**src/rtl/stack_unit_pkg.sv**
```systemverilog
// Shared sizing constants for the return-address stack.
// The count is one bit wider than the address so that a full stack can be told apart from an empty one.
package stack_unit_pkg;
    localparam int STACK_DEPTH = 16;
    localparam int STACK_WIDTH = 8;
    localparam int STACK_CNT_W = $clog2(STACK_DEPTH) + 1;
endpackage

```
**src/rtl/stack_unit_if.sv**
```systemverilog
// Control and status bundle between the program counter (master) and stack_unit (slave).
interface stack_unit_if
    import stack_unit_pkg::*;
#(
    parameter int DEPTH = STACK_DEPTH,
    parameter int WIDTH = STACK_WIDTH
);
    localparam int CW = $clog2(DEPTH) + 1;

    logic             push_stack;
    logic [WIDTH-1:0] stack_in;
    logic             pop_1_stack;
    logic             pop_2_stack;
    logic             err_clear;
    logic [WIDTH-1:0] stack_out;
    logic             empty;
    logic             full;
    logic [CW-1:0]    count;
    logic             overflow;
    logic             underflow;
    logic             proto_err;

    modport master (
        output push_stack, stack_in, pop_1_stack, pop_2_stack, err_clear,
        input  stack_out, empty, full, count, overflow, underflow, proto_err
    );

    modport slave (
        input  push_stack, stack_in, pop_1_stack, pop_2_stack, err_clear,
        output stack_out, empty, full, count, overflow, underflow, proto_err
    );
endinterface

```
**src/rtl/stack_ram.sv**
```systemverilog
// Stack storage: one synchronous write port, one asynchronous read port, contents not reset.
// Latency: write visible on the read port the cycle after the edge; read is combinational.
// Backpressure: none, every write request is accepted.
module stack_ram #(
    parameter int DEPTH = 16,
    parameter int WIDTH = 8
) (
    input  logic                     clock,
    input  logic                     we,
    input  logic [$clog2(DEPTH)-1:0] waddr,
    input  logic [WIDTH-1:0]         wdata,
    input  logic [$clog2(DEPTH)-1:0] raddr,
    output logic [WIDTH-1:0]         rdata
);
    logic [WIDTH-1:0] mem [DEPTH];

    always_ff @(posedge clock) begin
        if (we) begin
            mem[waddr] <= wdata;
        end
    end

    assign rdata = mem[raddr];
endmodule

```
**src/rtl/stack_unit.sv**
```systemverilog
// Return-address stack with push/pop, saturating count and sticky error flags.
// Latency: stack_out is combinational from storage; a push or pop is reflected after the next edge.
// Backpressure: none; a push when full or a pop when empty is dropped and flagged.
module stack_unit
    import stack_unit_pkg::*;
#(
    parameter int DEPTH = STACK_DEPTH,
    parameter int WIDTH = STACK_WIDTH
) (
    input  logic         clock,
    input  logic         reset,
    stack_unit_if.slave  bus
);
    localparam int AW = $clog2(DEPTH);
    localparam int CW = AW + 1;

    logic [CW-1:0]    count_q;
    logic [CW-1:0]    count_nxt;
    logic             overflow_q;
    logic             underflow_q;
    logic             proto_err_q;
    logic             pop;
    logic             is_empty;
    logic             is_full;
    logic             we;
    logic [AW-1:0]    waddr;
    logic [AW-1:0]    raddr;
    logic [WIDTH-1:0] rdata;
    logic             overflow_ev;
    logic             underflow_ev;
    logic             proto_err_ev;

    always_comb begin
        pop          = bus.pop_1_stack | bus.pop_2_stack;
        is_empty     = (count_q == '0);
        is_full      = (count_q == CW'(DEPTH));
        raddr        = AW'(count_q - CW'(1));
        waddr        = count_q[AW-1:0];
        we           = 1'b0;
        count_nxt    = count_q;
        overflow_ev  = 1'b0;
        underflow_ev = 1'b0;
        proto_err_ev = bus.pop_1_stack & bus.pop_2_stack;

        // Push together with a pop replaces the top entry in place.
        if (bus.push_stack && pop && !is_empty) begin
            we    = 1'b1;
            waddr = raddr;
        end else if (bus.push_stack) begin
            if (is_full) begin
                overflow_ev = 1'b1;
            end else begin
                we        = 1'b1;
                count_nxt = count_q + CW'(1);
            end
        end else if (pop) begin
            if (is_empty) begin
                underflow_ev = 1'b1;
            end else begin
                count_nxt = count_q - CW'(1);
            end
        end
    end

    always_ff @(posedge clock or posedge reset) begin
        if (reset) begin
            count_q     <= '0;
            overflow_q  <= 1'b0;
            underflow_q <= 1'b0;
            proto_err_q <= 1'b0;
        end else begin
            count_q     <= count_nxt;
            // A new error event in the clearing cycle keeps its flag set.
            overflow_q  <= overflow_ev  | (overflow_q  & ~bus.err_clear);
            underflow_q <= underflow_ev | (underflow_q & ~bus.err_clear);
            proto_err_q <= proto_err_ev | (proto_err_q & ~bus.err_clear);
        end
    end

    stack_ram #(
        .DEPTH (DEPTH),
        .WIDTH (WIDTH)
    ) u_ram (
        .clock (clock),
        .we    (we),
        .waddr (waddr),
        .wdata (bus.stack_in),
        .raddr (raddr),
        .rdata (rdata)
    );

    assign bus.stack_out = is_empty ? '0 : rdata;
    assign bus.empty     = is_empty;
    assign bus.full      = is_full;
    assign bus.count     = count_q;
    assign bus.overflow  = overflow_q;
    assign bus.underflow = underflow_q;
    assign bus.proto_err = proto_err_q;
endmodule
```
**src/flat_wrapper.sv**
```systemverilog
// flat-port wrapper written by rule: the top's interface ports become plain ports
module stack_unit_flat import stack_unit_pkg::*;
#(
    parameter int DEPTH = STACK_DEPTH,
    parameter int WIDTH = STACK_WIDTH
)
  (clock, reset, bus_push_stack, bus_stack_in, bus_pop_1_stack, bus_pop_2_stack, bus_err_clear, bus_stack_out, bus_empty, bus_full, bus_count, bus_overflow, bus_underflow, bus_proto_err);
  stack_unit_if #(.DEPTH(DEPTH), .WIDTH(WIDTH)) bus_i ();
  input  logic clock;
  input  logic reset;
  input wire logic [$bits(bus_i.push_stack)-1:0] bus_push_stack;
  input wire logic [$bits(bus_i.stack_in)-1:0] bus_stack_in;
  input wire logic [$bits(bus_i.pop_1_stack)-1:0] bus_pop_1_stack;
  input wire logic [$bits(bus_i.pop_2_stack)-1:0] bus_pop_2_stack;
  input wire logic [$bits(bus_i.err_clear)-1:0] bus_err_clear;
  output wire logic [$bits(bus_i.stack_out)-1:0] bus_stack_out;
  output wire logic [$bits(bus_i.empty)-1:0] bus_empty;
  output wire logic [$bits(bus_i.full)-1:0] bus_full;
  output wire logic [$bits(bus_i.count)-1:0] bus_count;
  output wire logic [$bits(bus_i.overflow)-1:0] bus_overflow;
  output wire logic [$bits(bus_i.underflow)-1:0] bus_underflow;
  output wire logic [$bits(bus_i.proto_err)-1:0] bus_proto_err;
  assign bus_i.push_stack = bus_push_stack;
  assign bus_i.stack_in = bus_stack_in;
  assign bus_i.pop_1_stack = bus_pop_1_stack;
  assign bus_i.pop_2_stack = bus_pop_2_stack;
  assign bus_i.err_clear = bus_err_clear;
  assign bus_stack_out = bus_i.stack_out;
  assign bus_empty = bus_i.empty;
  assign bus_full = bus_i.full;
  assign bus_count = bus_i.count;
  assign bus_overflow = bus_i.overflow;
  assign bus_underflow = bus_i.underflow;
  assign bus_proto_err = bus_i.proto_err;
  stack_unit #(.DEPTH(DEPTH), .WIDTH(WIDTH)) u_core (.clock(clock), .reset(reset), .bus(bus_i));
endmodule
```
**config.mk**
```make
export PLATFORM = asap7
export DESIGN_NAME = stack_unit_flat
export DESIGN_NICKNAME = d
export VERILOG_FILES = /design/src/rtl/stack_unit_pkg.sv /design/src/rtl/stack_unit_if.sv /design/src/rtl/stack_ram.sv /design/src/rtl/stack_unit.sv /design/src/flat_wrapper.sv
export SDC_FILE = /design/constraint.sdc
export NUM_CORES = 1
export LEC_CHECK = 0
export ABC_AREA = 1
export BUFFER_PORTS_ARGS = -buffer_cell BUFx2_ASAP7_75t_R
export CAP_MARGIN = 20
export CORE_MARGIN = 3
export CORE_UTILIZATION = 55
export CORNER = WC
export CTS_CLUSTER_SIZE = 16
export DETAILED_ROUTE_END_ITERATION = 8
export PLACE_DENSITY = 0.81
export SLEW_MARGIN = 20
export SYNTH_ARGS = -nofsm -noshare
export SYNTH_HDL_FRONTEND = slang
export SYNTH_HIERARCHICAL = 1
export SYNTH_MINIMUM_KEEP_SIZE = 0
export SYNTH_SLANG_ARGS = --single-unit
```
**constraint.sdc**
```tcl
# times in ps, capacitances in fF
create_clock -name clock -period 800 [get_ports clock]
set_input_delay 40 -clock clock [delete_from_list [all_inputs] [get_ports clock]]
set_output_delay 40 -clock clock [all_outputs]
set_load 5 [all_outputs]
```
# Word-level counts from Yosys, hierarchy flattened
# Memory sizes are Yosys's and may differ from the RTL's.
# Cells that the tools add are included.
[classes]
bitwise_logic = 10
eq_ne = 3
reduce_logical = 6
n_addsub = 2
mux = 18
[ops]
columns = ["cell", "count"]
rows = [
  ["$mux W5", 4],
  ["$mux W1", 12],
  ["$mux W8", 1],
  ["$add A5 B1 Y5 const B", 1],
  ["$eq A5 B5 Y1 const B", 1],
  ["$logic_not A5 Y1", 1],
  ["$sub A5 B1 Y5 const B", 1],
  ["$and A1 B1 Y1", 4],
  ["$mux W4", 1],
  ["$ne A2 B2 Y1 const B", 2],
  ["$or A1 B1 Y1", 4],
  ["$reduce_and A4 Y1", 1],
  ["$logic_and A1 B1 Y1", 2],
  ["$not A1 Y1", 2],
  ["$reduce_bool A2 Y1", 1],
  ["$logic_not A1 Y1", 1],
]
[totals]
reg_bits = 8
out_inout_bits = 18
n_memories = 1
ramBits = 128
elab_cells = 44
in_bits = 14
[memory_table]
columns = ["name", "words", "word_bits", "read_ports", "rd_clocked_by_memory_dff", "wr", "line", "source"]
rows = [
  ["u_core.u_ram.mem", 16, 8, 1, 0, 1, "stack_ram.sv:15", "logic [WIDTH-1:0] mem [DEPTH];"],
]

# Longest topological paths before layout
# Gate-level depths: netlist of the first run.
[logic_depth]
word_depth = 6
depth_mapped = 14
ltp_nobuf = 11

# Hierarchy
# Netlist of the first run, hierarchy kept.
[modules_own_cells]
columns = ["module", "seq_area_each_um2", "area_per_inst_um2", "cells_each", "instances"]
rows = [
  ["stack_ram", 37.325, 99.246, 705, 1],
  ["stack_unit", 3.033, 11.897, 104, 1],
]

# Worst setup path after synthesis of the first run
# OpenSTA, ideal clock, no wires.
[synth_timing]
path_type = "flip-flop to flip-flop"
from = "register u_core.count_q[0], in the netlist u_core/bus.count[0]"
to = "memory u_core.u_ram.mem[3][5]"
required_ps = 771.7
synth_period_minus_slack_ps = 595.1
path_slack_ps = 204.9
setup_time_ps = 28.3
n_path_buf = 2
arrival_ps = 566.8
path_stages_with_launch = 13
path_cell_list = "DFFASRHQNx1 -> BUFx6f -> NAND2x2 -> NOR2x2 -> INVx4 -> OAI21x1 -> NOR2x1 -> AO21x1 -> NOR2x1 -> NAND2x2 -> BUFx6f -> NAND2x1 -> OA21x2"
[synth_lines]
columns = ["item", "line", "source"]
rows = [
  ["start: declaration", "stack_unit.sv:17", "logic [CW-1:0] count_q;"],
  ["start signal: assignment", "stack_unit.sv:72", "count_q <= count_nxt;"],
  ["parallel branches: the longest is 3 deep, another holds $sub A5 B1 Y5", "-", ""],
  ["$mux W4 (*)", "stack_unit.sv:46", "if (bus.push_stack && pop && !is_empty) begin"],
  ["named net u_core.waddr[2]", "stack_unit.sv:26", "logic [AW-1:0] waddr;"],
  ["end: declaration", "stack_ram.sv:15", ""],
]
# Mark *: on every way through the listed nets, which the timed path passes.

# Worst setup path in the final report of the first run
[layout_timing]
from = "register u_core.count_q[1], in the netlist u_core/bus.count[1]"
to = "output bus_stack_out[0]"
[layout_between]
elab_chain_len = 3
[layout_lines]
columns = ["item", "line", "source"]
rows = [
  ["$sub A5 B1 Y5", "stack_unit.sv:37", "raddr = AW'(count_q - CW'(1));"],
  ["$mem_v2 Z16 W8", "-", ""],
  ["named net u_core.rdata[0]", "stack_unit.sv:28", "logic [WIDTH-1:0] rdata;"],
  ["$mux W8", "stack_unit.sv:92", "assign bus.stack_out = is_empty ? '0 : rdata;"],
  ["end: declaration", "flat_wrapper.sv:16", "output wire logic [$bits(bus_i.stack_out)-1:0] bus_stack_out;"],
]
# The timed path passes the listed nets, and every way through them passes these cells.

==> summary.md, run 1 <==
| Metric | Value |
|---|---|
| Status | `complete, no violations` |
| Gate Count Post-Synth | `809` |
| Antenna fix cells | `0` |
| CTS clock-pin slew for the worst setup and hold paths | `24 ps` |
| Hold Path Class | `in -> reg` |
| Final hold vios | `0` |
| Fin. max-slew vios | `0` |
| WL final | `2017 microns` |
| # Max-Cap Violations | `0` |
| Clk_skew | `7.453 ps` |
| FP Rows | `51` |
| # IOs | `32` |
| Initial Util | `57.05%` |
| RSZ-0062 raised after global routing | `false` |
| R2R depth | `10` |
| Filler Cells Inserted | `889` |
| Post-route DRC | `0` |
| Total congestion overflow | `0` |
| Clock sink total | `136` |
| Die ar. | `408.6 sq um` |
| Final GP Congestion | `0.5532` |
| Final ANT Viol Nets | `0` |
| Worst Setup End Kind | `output pin` |
| Setup TNS | `0 ps` |
| Area of the core | `194.8 sq um` |
| CTS buffer count | `17` |
| Cell Area, Placed | `108.4 sq um` |
| Design area | `116.1 sq um` |
| Psw | `510.2 uW` |
| Worst-case clock buffer depth | `2` |
| FF-to-FF setup slack | `188 ps` |
| Sequential cell area fraction in the yosys report | `36.31%` |
| Combinational power share | `53.2%` |
| DRT Pass-1 Iters | `3` |
| Total track usage | `6.049%` |
| Buffers on Ports | `31` |
| Layout area overhead | `4.500%` |
| Worst Path Arrival | `724 ps` |
| Internal power | `659.8 uW` |
| Die width | `20.22 microns` |
| Clock Root Buffer | `BUFx4` |
| Part of the power in the clock network | `15.4%` |
| Critical Path End | `bus_stack_out[0]` |
| Worst setup startpoint | `u_core/bus.count[1]` |
| Post-layout min period | `764.2 ps` |
| Vias/cell | `7.225` |
| Critical Path RT | `760 ps` |
| Die Y | `20.22 microns` |
| Worst slew pin tran | `200.2 ps` |
| Ratio of cells with drive above 1 in the final layout | `24.67%` |
| Via Count | `6828` |
| Vias in the first global route | `6498` |
| Reg2Reg Launch Point | `u_core/bus.count[3]` |
| # H-tree levels | `4` |
| Worst ir drop on vdd | `3.133 mV` |
| HPWL Detailed | `1418 microns` |
| Post-detailed-route wirelength per cell | `2.134 microns` |
| CTS tree | `done` |
| Leakage | `1.256 uW` |
| Post-CTS setup buffer count | `0` |
| Largest net degree at the start of global routing | `33` |
| First-pass GRT wire length | `3231 microns` |
| Latest clock arrival within the worst-skew pair | `123 ps` |
| Critical path class | `reg -> out` |
| M3 WL post-DR | `1053 microns` |
| CP Launch Type | `flip-flop` |
| Setup violations, final | `0` |
| Flops & latches, synth | `136` |
| Fmax | `1308 MHz` |
| Switching share of total power | `43.56%` |
| Netlist cell types | `30` |
| Post-Synthesis Mean Instance Area | `0.1374 sq um` |
| Util after Layout | `59.62%` |
| Reg-to-reg endpoint | `u_core/u_ram/mem[14][7]` |
| Mapped Area | `111.1 sq um` |
| Layout Nets | `844` |
| Sequential Power Share | `31.4%` |
| Synth warnings | `34` |
| Highest-count cells in the layout ignoring fill and taps | `NAND2x1 (194), DFFHQNx1 (128), OAI21x1 (125)` |
| Most common cell after layout, fill and taps aside | `NAND2x1` |
| M4 WL | `161 microns` |
| Max transition margin | `37.43%` |
| Initial DRC Count | `91` |
| Final period util | `95.53%` |
| CP max FO | `23` |
| Routed length on M2 | `754 microns` |
| P per Cell Area | `10080 mW/mm^2` |
-- layout make-up --
cell class	count	area, sq um	share of cell area [%]
multi-input combinational	574	59.95	51.62
timing repair buffer	59	4.447	3.829
clock buffer	23	5.205	4.482
tie	8	0.3499	0.3013
clock inverter	9	1.050	0.9038
tap	102	2.974	2.561
sequential	136	40.36	34.75
inverter	34	1.808	1.557
-- power by group through the flow --
stage               combinational [uW]  sequential (uW)  clock (uW)
floorplan                          594              365           0
global placement                   617              371           0
detailed placement                 624              373           0
CTS                                627              367         181
global route                       654              372         187
finish                             623              368         181
-- registers in the layout (all words and copies together) (netlist names) --
register	flops
u_core/bus.proto_err	1
u_core/u_ram/mem	128
u_core/bus.overflow	1
u_core/bus.count	5
u_core/bus.underflow	1
-- Yosys cell counts, drive strengths merged --
cell type	instances	area share (%)
AND2	30	2.9
AND3	4	0.73
AO21	19	1.5
AO22	1	0.12
AO32	2	0.21
AOI21	94	9.9
BUF	64	8.1
DFFASRHQN	8	2.7
DFFHQN	128	34
INV	34	1.6
NAND2	208	17
NAND3	1	0.14
NOR2	32	2.6
NOR3	1	0.14
OA21	51	4.7
OAI21	125	13
OR2	2	0.16
TIEHI	1	0.039
XOR2	4	0.58
-- worst max-delay path, stage by stage, from the launching register on --
cell and delay, ps:
DFFASRHQNx1 133, NAND2x2 44, INVx1 27, OR2x4 88
BUFx5 84, AOI21x1 37, AOI21x1 22, AOI21x1 27
NAND2x1 27, NAND2x2 22, OA21x2 32, BUFx2 43
-- through the flow --
step / power (uW) / hold WS [ps] / std cells / setup slack (ps)
floorplan: 959.3 / 38.02 / 816 / 204.9
detailed placement: 996.7 / 73.06 / 893 / 146.2
global route: 1213 / 2.535 / 945 / 11.73
CTS: 1176 / 1.467 / 944 / 8.910
global placement: 987.6 / 72.13 / 893 / 153.9
finish: 1171 / 6.190 / 945 / 35.76
-- logic make-up (layout without fill, tap and decap cells) --
kind of cell | Yosys count | after routing | share of synthesized area (%)
other cells | 1 | 8 | 0.03935
compound gates | 292 | 292 | 29.49
buf+inv | 98 | 125 | 9.734
flops | 136 | 136 | 36.31
xor+xnor | 4 | 4 | 0.5772
simple gates | 278 | 278 | 23.85
-- per-layer routing --
layer,vias up,global-route usage (%),share of wire [%]
M1,2676,-,-
M2,3795,12.86,37
M3,312,13.06,52
M4,45,1.659,8.0
M5,0,1.455,2.4
M6,0,0,0
M7,-,0,0
-- worst min path at each step --
stage,start,to,slack [ps],cells past startpoint
finish,bus_stack_in[2],u_core/u_ram/mem[8][2],6,3
detailed placement,reset,u_core/bus.count[0],73,2
global placement,reset,u_core/bus.count[0],72,2
CTS,bus_pop_1_stack,u_core/bus.proto_err,1,4
global route,bus_stack_in[2],u_core/u_ram/mem[8][2],3,3
floorplan,reset,u_core/bus.count[0],38,1
-- what timing repair did --
| action | in CTS | in global routing |
|---|---|---|
| hold buffers | 19 | 1 |
| setup endpoints to repair | 0 | 8 |
| resized for setup | 0 | 1 |
| hold endpoints to repair | 55 | 1 |
Power figures use the tool's default switching activity.
==> run 2: changes to the inputs <==
--- a/config.mk
+++ b/config.mk
@@ -8,12 +8,14 @@
 export ABC_AREA = 1
 export BUFFER_PORTS_ARGS = -buffer_cell BUFx2_ASAP7_75t_R
 export CAP_MARGIN = 20
+export CELL_PAD_IN_SITES_DETAIL_PLACEMENT = 2
+export CELL_PAD_IN_SITES_GLOBAL_PLACEMENT = 2
 export CORE_MARGIN = 3
-export CORE_UTILIZATION = 55
+export CORE_UTILIZATION = 43
 export CORNER = WC
 export CTS_CLUSTER_SIZE = 16
 export DETAILED_ROUTE_END_ITERATION = 8
-export PLACE_DENSITY = 0.81
+export PLACE_DENSITY = 0.9
 export SLEW_MARGIN = 20
 export SYNTH_ARGS = -nofsm -noshare
 export SYNTH_HDL_FRONTEND = slang
==> summary.md, run 2 (synthesis gave the netlist of run 1 again) <==
| Metric | Value |
|---|---|
| M3 WL post-DR | `1299 microns (+23%)` |
| Post-layout min period | `756.1 ps (-8.173 ps)` |
| Total track usage | `6.269% (+0.22 points)` |
| Area of the core | `251.2 sq um (+29%)` |
| Critical path class | `reg -> out` |
| Clock Root Buffer | `BUFx4` |
| # IOs | `32 (unchanged)` |
| Worst Setup End Kind | `output pin` |
| Largest net degree at the start of global routing | `65 (+97%)` |
| First-pass GRT wire length | `3816 microns (+18%)` |
| Die width | `22.08 microns (+9.2%)` |
| Sequential Power Share | `31.5% (about the same)` |
| Latest clock arrival within the worst-skew pair | `125 ps (+2 ps)` |
| Buf+Inv Stages, Crit Path | `4 (+1)` |
| DRT Pass-1 Iters | `3 (unchanged)` |
| Inst Count DP | `906 (+1.5%)` |
| Layout Nets | `836 (-0.95%)` |
| Ratio of cells with drive above 1 in the final layout | `24.07% (-0.60 points)` |
| Highest-count cells in the layout ignoring fill and taps | `NAND2x1 (194), DFFHQNx1 (128), OAI21x1 (125)` |
| Switching share of total power | `44.47% (+0.91 points)` |
| CP Launch Type | `flip-flop` |
| Worst Path Arrival | `716 ps (-8 ps)` |
| Routed length on M2 | `962 microns (+28%)` |
| Final GP Congestion | `0.5261 (-4.9%)` |
| # Max-Cap Violations | `0 (unchanged)` |
| Largest Register | `u_core/u_ram/mem` |
| Crit-path leading delay family | `buffers and inverters` |
| Resized Gates After CTS | `0 (unchanged)` |
| Finished Layout Cells | `951 (+0.63%)` |
| CTS buffer count | `17 (unchanged)` |
| Worst slew pin tran | `232.8 ps (+32.57 ps)` |
| CTS tree | `done` |
| P per Cell Area | `10170 mW/mm^2 (+0.82%)` |
| Antenna fix cells | `0 (unchanged)` |
| Psw | `521.2 uW (+2.2%)` |
| Post-detailed-route wirelength per cell | `2.609 microns (+22%)` |
| Leakage | `1.236 uW (-1.6%)` |
| Setup violations, final | `0 (unchanged)` |
| Most common cell after layout, fill and taps aside | `NAND2x1` |
| # H-tree levels | `4 (unchanged)` |
| Combinational power share | `54.2% (+1.0 points)` |
| Clk_skew | `8.045 ps (+0.5919 ps)` |
| Final period util | `94.51% (-1.0 points)` |
| Status | `complete, no violations` |
| Setup TNS | `0 ps (unchanged)` |
| Fin. max-slew vios | `0 (unchanged)` |
| Clock sink total | `136 (unchanged)` |
| Buffers on Ports | `31 (unchanged)` |
| FP Rows | `58 (+14%)` |
| CP max FO | `64 (+180%)` |
| Worst ir drop on vdd | `4.113 mV (+31%)` |
| Die ar. | `487.4 sq um (+19%)` |
| Fmax | `1323 MHz (+1.1%)` |
| Worst-case clock buffer depth | `2 (unchanged)` |
| Critical Path RT | `760 ps (about the same)` |
| Hold Path Class | `in -> reg` |
| Post-CTS setup buffer count | `0 (unchanged)` |
| Final ANT Viol Nets | `0 (unchanged)` |
| Max transition margin | `27.25% (-10 points)` |
| Die Y | `22.08 microns (+9.2%)` |
| Layout area overhead | `3.712%` |
| HPWL Detailed | `1640 microns (+16%)` |
| Via Count | `6813 (-0.22%)` |
| Post-route DRC | `0 (unchanged)` |
| Vias in the first global route | `6757 (+4.0%)` |
| Part of the power in the clock network | `14.3% (-1.1 points)` |
| Initial Util | `44.25% (-13 points)` |
| Max reg flops | `128 (unchanged)` |
| CTS clock-pin slew for the worst setup and hold paths | `24 ps (about the same)` |
| RSZ-0062 raised after global routing | `false` |
| Critical-path cell list | `BUFx5, INVx4, BUFx6f, NAND2x1, AOI21x1, AOI21x1, NAND2x1, NAND2x2, OA21x2, BUFx2` |
| Post-layout total power | `1172 uW (about the same)` |
| WL final | `2481 microns (+23%)` |
| Critical-path top delay cell | `DFFASRHQNx1` |
| Internal power | `649.5 uW (-1.6%)` |
| WHS | `5.239 ps (-0.9509 ps)` |
| Final hold vios | `0 (unchanged)` |
| Total congestion overflow | `0 (unchanged)` |
| Vias/cell | `7.164 (-0.85%)` |
| Slowest cell delay on critical path | `122 ps (-11 ps)` |
| M4 WL | `170 microns (+5.6%)` |
| Initial DRC Count | `55 (-40%)` |
[run 2: cell count changes in the layout (fill, tap and decap cells not counted)]
cell / change
OR2x4: -1
INVx1: -1
BUFx24: -2
INVx2: +1
BUFx5: -1
BUFx3: -3
BUFx6f: +2
INVx3: -1
CKINVDCx6p67: -1
BUFx2: -4
OR2x2: +1
BUFx10: +2
[run 2: repair_timing]
item | 4_1_cts | 5_1_grt
hold buffers | 13 | 0
endpoints found under the hold margin | 12 | 0
endpoints found under the setup margin | 0 | 0
[run 2: path summary, 6_finish.rpt]
check	slack [ps]	depth (start not counted)	end	startpoint
max reg2reg	167	10	u_core/u_ram/mem[1][7]	u_core/bus.count[1]
min reg2reg	76	1	u_core/u_ram/mem[2][3]	u_core/u_ram/mem[2][3]
max in group asynchronous	755	5	u_core/bus.count[2]	reset
min	5	2	u_core/u_ram/mem[11][3]	bus_stack_in[3]
max	44	10	bus_stack_out[0]	u_core/bus.count[0]
min in group asynchronous	8	5	u_core/bus.underflow	reset
[run 2: final cells by class]
class                      instances  area [sq um]
tie                                8        0.3499
tap                              116         3.383
sequential                       136         40.36
multi-input combinational        574         59.92
timing repair buffer              51         3.922
fill                            1534         135.9
inverter                          34         1.823
clock inverter                     7        0.6269
clock buffer                      25         4.884
[run 2: metal layers]
layer / up-vias / global-route usage (%) / share of wire [%]
M1: 2660 / - / -
M2: 3920 / 13.02 / 39
M3: 202 / 13.65 / 52
M4: 31 / 2.273 / 6.9
M5: 0 / 1.259 / 2.0
M6: 0 / 0 / 0
M7: - / 0 / 0
[run 2: power groups by stage]
| stage | sequential [uW] | combinational [uW] | clock (uW) |
|---|---|---|---|
| after floorplan | 365 | 594 | 0 |
| after global placement | 372 | 626 | 0 |
| after detailed placement | 374 | 635 | 0 |
| after CTS | 369 | 641 | 169 |
| after global routing | 374 | 669 | 174 |
| final | 369 | 635 | 168 |
[run 2: per-stage QoR]
stage | setup slack [ps] | cell area, sq um | util, %
after detailed placement | 178.7 | 108.8 | 43.32
after CTS | 40.15 | 115.3 | 45.90
after global placement | 186.7 | 108.8 | 43.32
final | 43.93 | 115.3 | 45.90
after global routing | 13.22 | 115.3 | 45.90
after floorplan | 204.9 | 111.5 | -
==> run 3: changes to the inputs <==
--- a/config.mk
+++ b/config.mk
@@ -6,16 +6,16 @@
 export NUM_CORES = 1
 export LEC_CHECK = 0
 export ABC_AREA = 1
-export BUFFER_PORTS_ARGS = -buffer_cell BUFx2_ASAP7_75t_R
 export CAP_MARGIN = 20
 export CELL_PAD_IN_SITES_DETAIL_PLACEMENT = 2
 export CELL_PAD_IN_SITES_GLOBAL_PLACEMENT = 2
 export CORE_MARGIN = 3
-export CORE_UTILIZATION = 43
+export CORE_UTILIZATION = 44
 export CORNER = WC
 export CTS_CLUSTER_SIZE = 16
 export DETAILED_ROUTE_END_ITERATION = 8
-export PLACE_DENSITY = 0.9
+export DONT_BUFFER_PORTS = 1
+export PLACE_DENSITY = 0.89
 export SLEW_MARGIN = 20
 export SYNTH_ARGS = -nofsm -noshare
 export SYNTH_HDL_FRONTEND = slang
==> constraint.sdc (replaced) <==
# times in ps, capacitances in fF
create_clock -name clock -period 800 [get_ports clock]
set_input_delay 40 -clock clock [delete_from_list [all_inputs] [get_ports clock]]
set_output_delay 40 -clock clock [all_outputs]
set_load 10 [all_outputs]
==> summary.md, run 3 (synthesis gave the netlist of run 1 again) <==
| Metric | Value |
|---|---|
| Placement Setup Slack | `167.1 ps (-11.51 ps)` |
| Layout area overhead | `3.451%` |
| FF-to-FF setup slack | `160 ps (-7 ps)` |
| Setup slack after layout | `24.26 ps (-19.67 ps)` |
| Worst ir drop on vdd | `3.382 mV (-18%)` |
| Antenna fix cells | `0 (unchanged)` |
| # H-tree levels | `4 (unchanged)` |
| DRT Pass-1 Iters | `4 (+1)` |
| Worst setup startpoint | `u_core/bus.count[1]` |
| Critical-path cell list | `NAND2x2, INVx1, OR2x2, BUFx3, AOI21x1, AOI21x1, OAI21x1, NAND2x1, NAND2x2, OA21x2` |
| Clock sink total | `136 (unchanged)` |
| Worst slew pin tran | `233.3 ps (+0.5045 ps)` |
| Fin. max-slew vios | `0 (unchanged)` |
| Post-CTS setup buffer count | `0 (unchanged)` |
| Critical path class | `reg -> out` |
| Die Y | `21.89 microns (-0.83%)` |
| Critical Path End | `bus_stack_out[1]` |
| FP Rows | `57 (-1.7%)` |
| Initial Util | `45.64% (+1.4 points)` |
| Cell Area, Placed | `106.7 sq um (-2.0%)` |
| CTS clock-pin slew for the worst setup and hold paths | `23 ps (about the same)` |
| Hold path depth | `2 (unchanged)` |
| Die width | `21.89 microns (-0.83%)` |
| Vias/cell | `7.417 (+3.5%)` |
| Util after Layout | `47.22% (+1.3 points)` |
| Ratio of cells with drive above 1 in the final layout | `23.34% (-0.73 points)` |
| Post-layout min period | `775.7 ps (+19.67 ps)` |
| WL final | `2639 microns (+6.4%)` |
| Internal power | `639.9 uW (-1.5%)` |
| Hold Path Class | `in -> reg` |
| Reg2Reg Launch Point | `u_core/bus.count[3]` |
| Fmax | `1289 MHz (-2.5%)` |
| Inst Count DP | `875 (-3.4%)` |
| Post-route DRC | `0 (unchanged)` |
| Largest Register | `u_core/u_ram/mem` |
| Post-detailed-route wirelength per cell | `2.804 microns (+7.5%)` |
| Filler Cells Inserted | `1467 (-4.4%)` |
| Via Count | `6979 (+2.4%)` |
| Leakage | `1.235 uW (-0.10%)` |
| CTS buffer count | `17 (unchanged)` |
| HPWL Detailed | `1764 microns (+7.6%)` |
| Die ar. | `479.3 sq um (-1.7%)` |
| Design area | `115.0 sq um (-0.25%)` |
| Clk_skew | `8.670 ps (+0.6248 ps)` |
| First-pass GRT wire length | `4004 microns (+4.9%)` |
| Vias in the first global route | `7087 (+4.9%)` |
| Reg-to-reg endpoint | `u_core/u_ram/mem[15][7]` |
| Total track usage | `6.612% (+0.34 points)` |
| Highest-count cells in the layout ignoring fill and taps | `NAND2x1 (194), DFFHQNx1 (128), OAI21x1 (125)` |
| CP max FO | `17 (-73%)` |
| Setup TNS | `0 ps (unchanged)` |
| Combinational power share | `55.2% (+1.0 points)` |
| # IOs | `32 (unchanged)` |
| Layout Nets | `829 (-0.84%)` |
| Area occupied by multi-input gates | `59.92 sq um (unchanged)` |
| Buffers on Ports | `0 (-100%)` |
| Initial DRC Count | `86 (+56%)` |
| Clock Root Buffer | `BUFx4` |
| M3 WL post-DR | `1450 microns (+12%)` |
| Critical-path top delay cell | `DFFASRHQNx1` |
| Finished Layout Cells | `941 (-1.1%)` |
| Largest net degree at the start of global routing | `35 (-46%)` |
| Status | `complete, no violations` |
| Part of the power in the clock network | `14.2% (about the same)` |
| RSZ-0062 raised after global routing | `false` |
| Final GP Congestion | `0.5363 (+1.9%)` |
| Most common cell after layout, fill and taps aside | `NAND2x1` |
| Final ANT Viol Nets | `0 (unchanged)` |
| M4 WL | `182 microns (+7.1%)` |
| Setup violations, final | `0 (unchanged)` |
| P per Cell Area | `10510 mW/mm^2 (+3.4%)` |
| Final period util | `96.97% (+2.5 points)` |
| Slowest cell delay on critical path | `129 ps (+7 ps)` |
| Critical Path RT | `760 ps (about the same)` |
| Total congestion overflow | `0 (unchanged)` |
| Routed length on M2 | `952 microns (-1.0%)` |
| Worst Setup End Kind | `output pin` |
| R2R depth | `10 (unchanged)` |
| Max transition margin | `27.10% (-0.16 points)` |
| Worst Path Arrival | `736 ps (+20 ps)` |
| Final hold vios | `0 (unchanged)` |
| Latest clock arrival within the worst-skew pair | `124 ps (about the same)` |
| Switching share of total power | `46.96% (+2.5 points)` |
| FF/Latch Area | `40.36 sq um (unchanged)` |
| Psw | `567.7 uW (+8.9%)` |
| CTS tree | `done` |
| Max reg flops | `128 (unchanged)` |
| Area of the core | `243.5 sq um (-3.0%)` |
| Worst-case clock buffer depth | `2 (unchanged)` |
| Sequential Power Share | `30.6% (-0.9 points)` |
| # Max-Cap Violations | `0 (unchanged)` |
| CP Launch Type | `flip-flop` |
==> run 3: layout make-up <==
| class | instances | area share (%) |
|---|---|---|
| clock buffers | 24 | 4.311 |
| clock inverters | 7 | 0.5326 |
| inverters | 34 | 1.585 |
| multi-input cells | 574 | 52.12 |
| flip-flops and latches | 136 | 35.10 |
| well taps | 114 | 2.891 |
| tie cells | 8 | 0.3043 |
| repair buffers | 44 | 3.157 |
==> run 3: timing repair <==
| action | in CTS | in global routing |
|---|---|---|
| resized for setup | 0 | 0 |
| hold endpoints to repair | 143 | 7 |
| hold buffers | 31 | 2 |
==> run 3: power by group through the flow <==
stage                     Sequential [uW]  Clock [uW]  Combinational (uW)
after floorplan                       365           0                 636
after detailed placement              374           0                 656
after CTS                             370         172                 667
after global routing                  375         177                 698
final                                 370         171                 668
after global placement                371           0                 643
==> run 3: how the worst min path moves through the flow <==
stage	start	to	slack, ps
CTS	bus_stack_in[0]	u_core/u_ram/mem[11][0]	0.01
global placement	reset	u_core/bus.proto_err	46
global route	bus_stack_in[3]	u_core/u_ram/mem[7][3]	0.8
finish	bus_stack_in[3]	u_core/u_ram/mem[7][3]	6
detailed placement	reset	u_core/bus.proto_err	49
floorplan	reset	u_core/bus.count[0]	38
==> run 3: layer usage <==
layer | global-route usage (%) | share of wire [%] | vias up
M3 | 15.16 | 55 | 254
M2 | 12.97 | 36 | 4037
M4 | 2.028 | 6.9 | 43
M5 | 1.532 | 2.0 | 0
M7 | 0 | 0 | -
M1 | - | - | 2645
M6 | 0 | 0 | 0
==> run 3: worst max-delay path, delay by kind of cell, from the launching register on <==
kind | cells | cell delay, ps
buffers and inverters | 2 | 139
AND/OR/NAND/NOR | 4 | 188
flip-flops | 1 | 129
AO/OA/AOI/OAI | 4 | 144
==> run 3: metrics by stage <==
| step | total power, uW | hold slack, ps |
|---|---|---|
| finish | 1209 | 5.907 |
| global route | 1250 | 0.7660 |
| CTS | 1209 | 0.01099 |
| detailed placement | 1030 | 49.31 |
| global placement | 1014 | 45.54 |
| floorplan | 1001 | 38.02 |
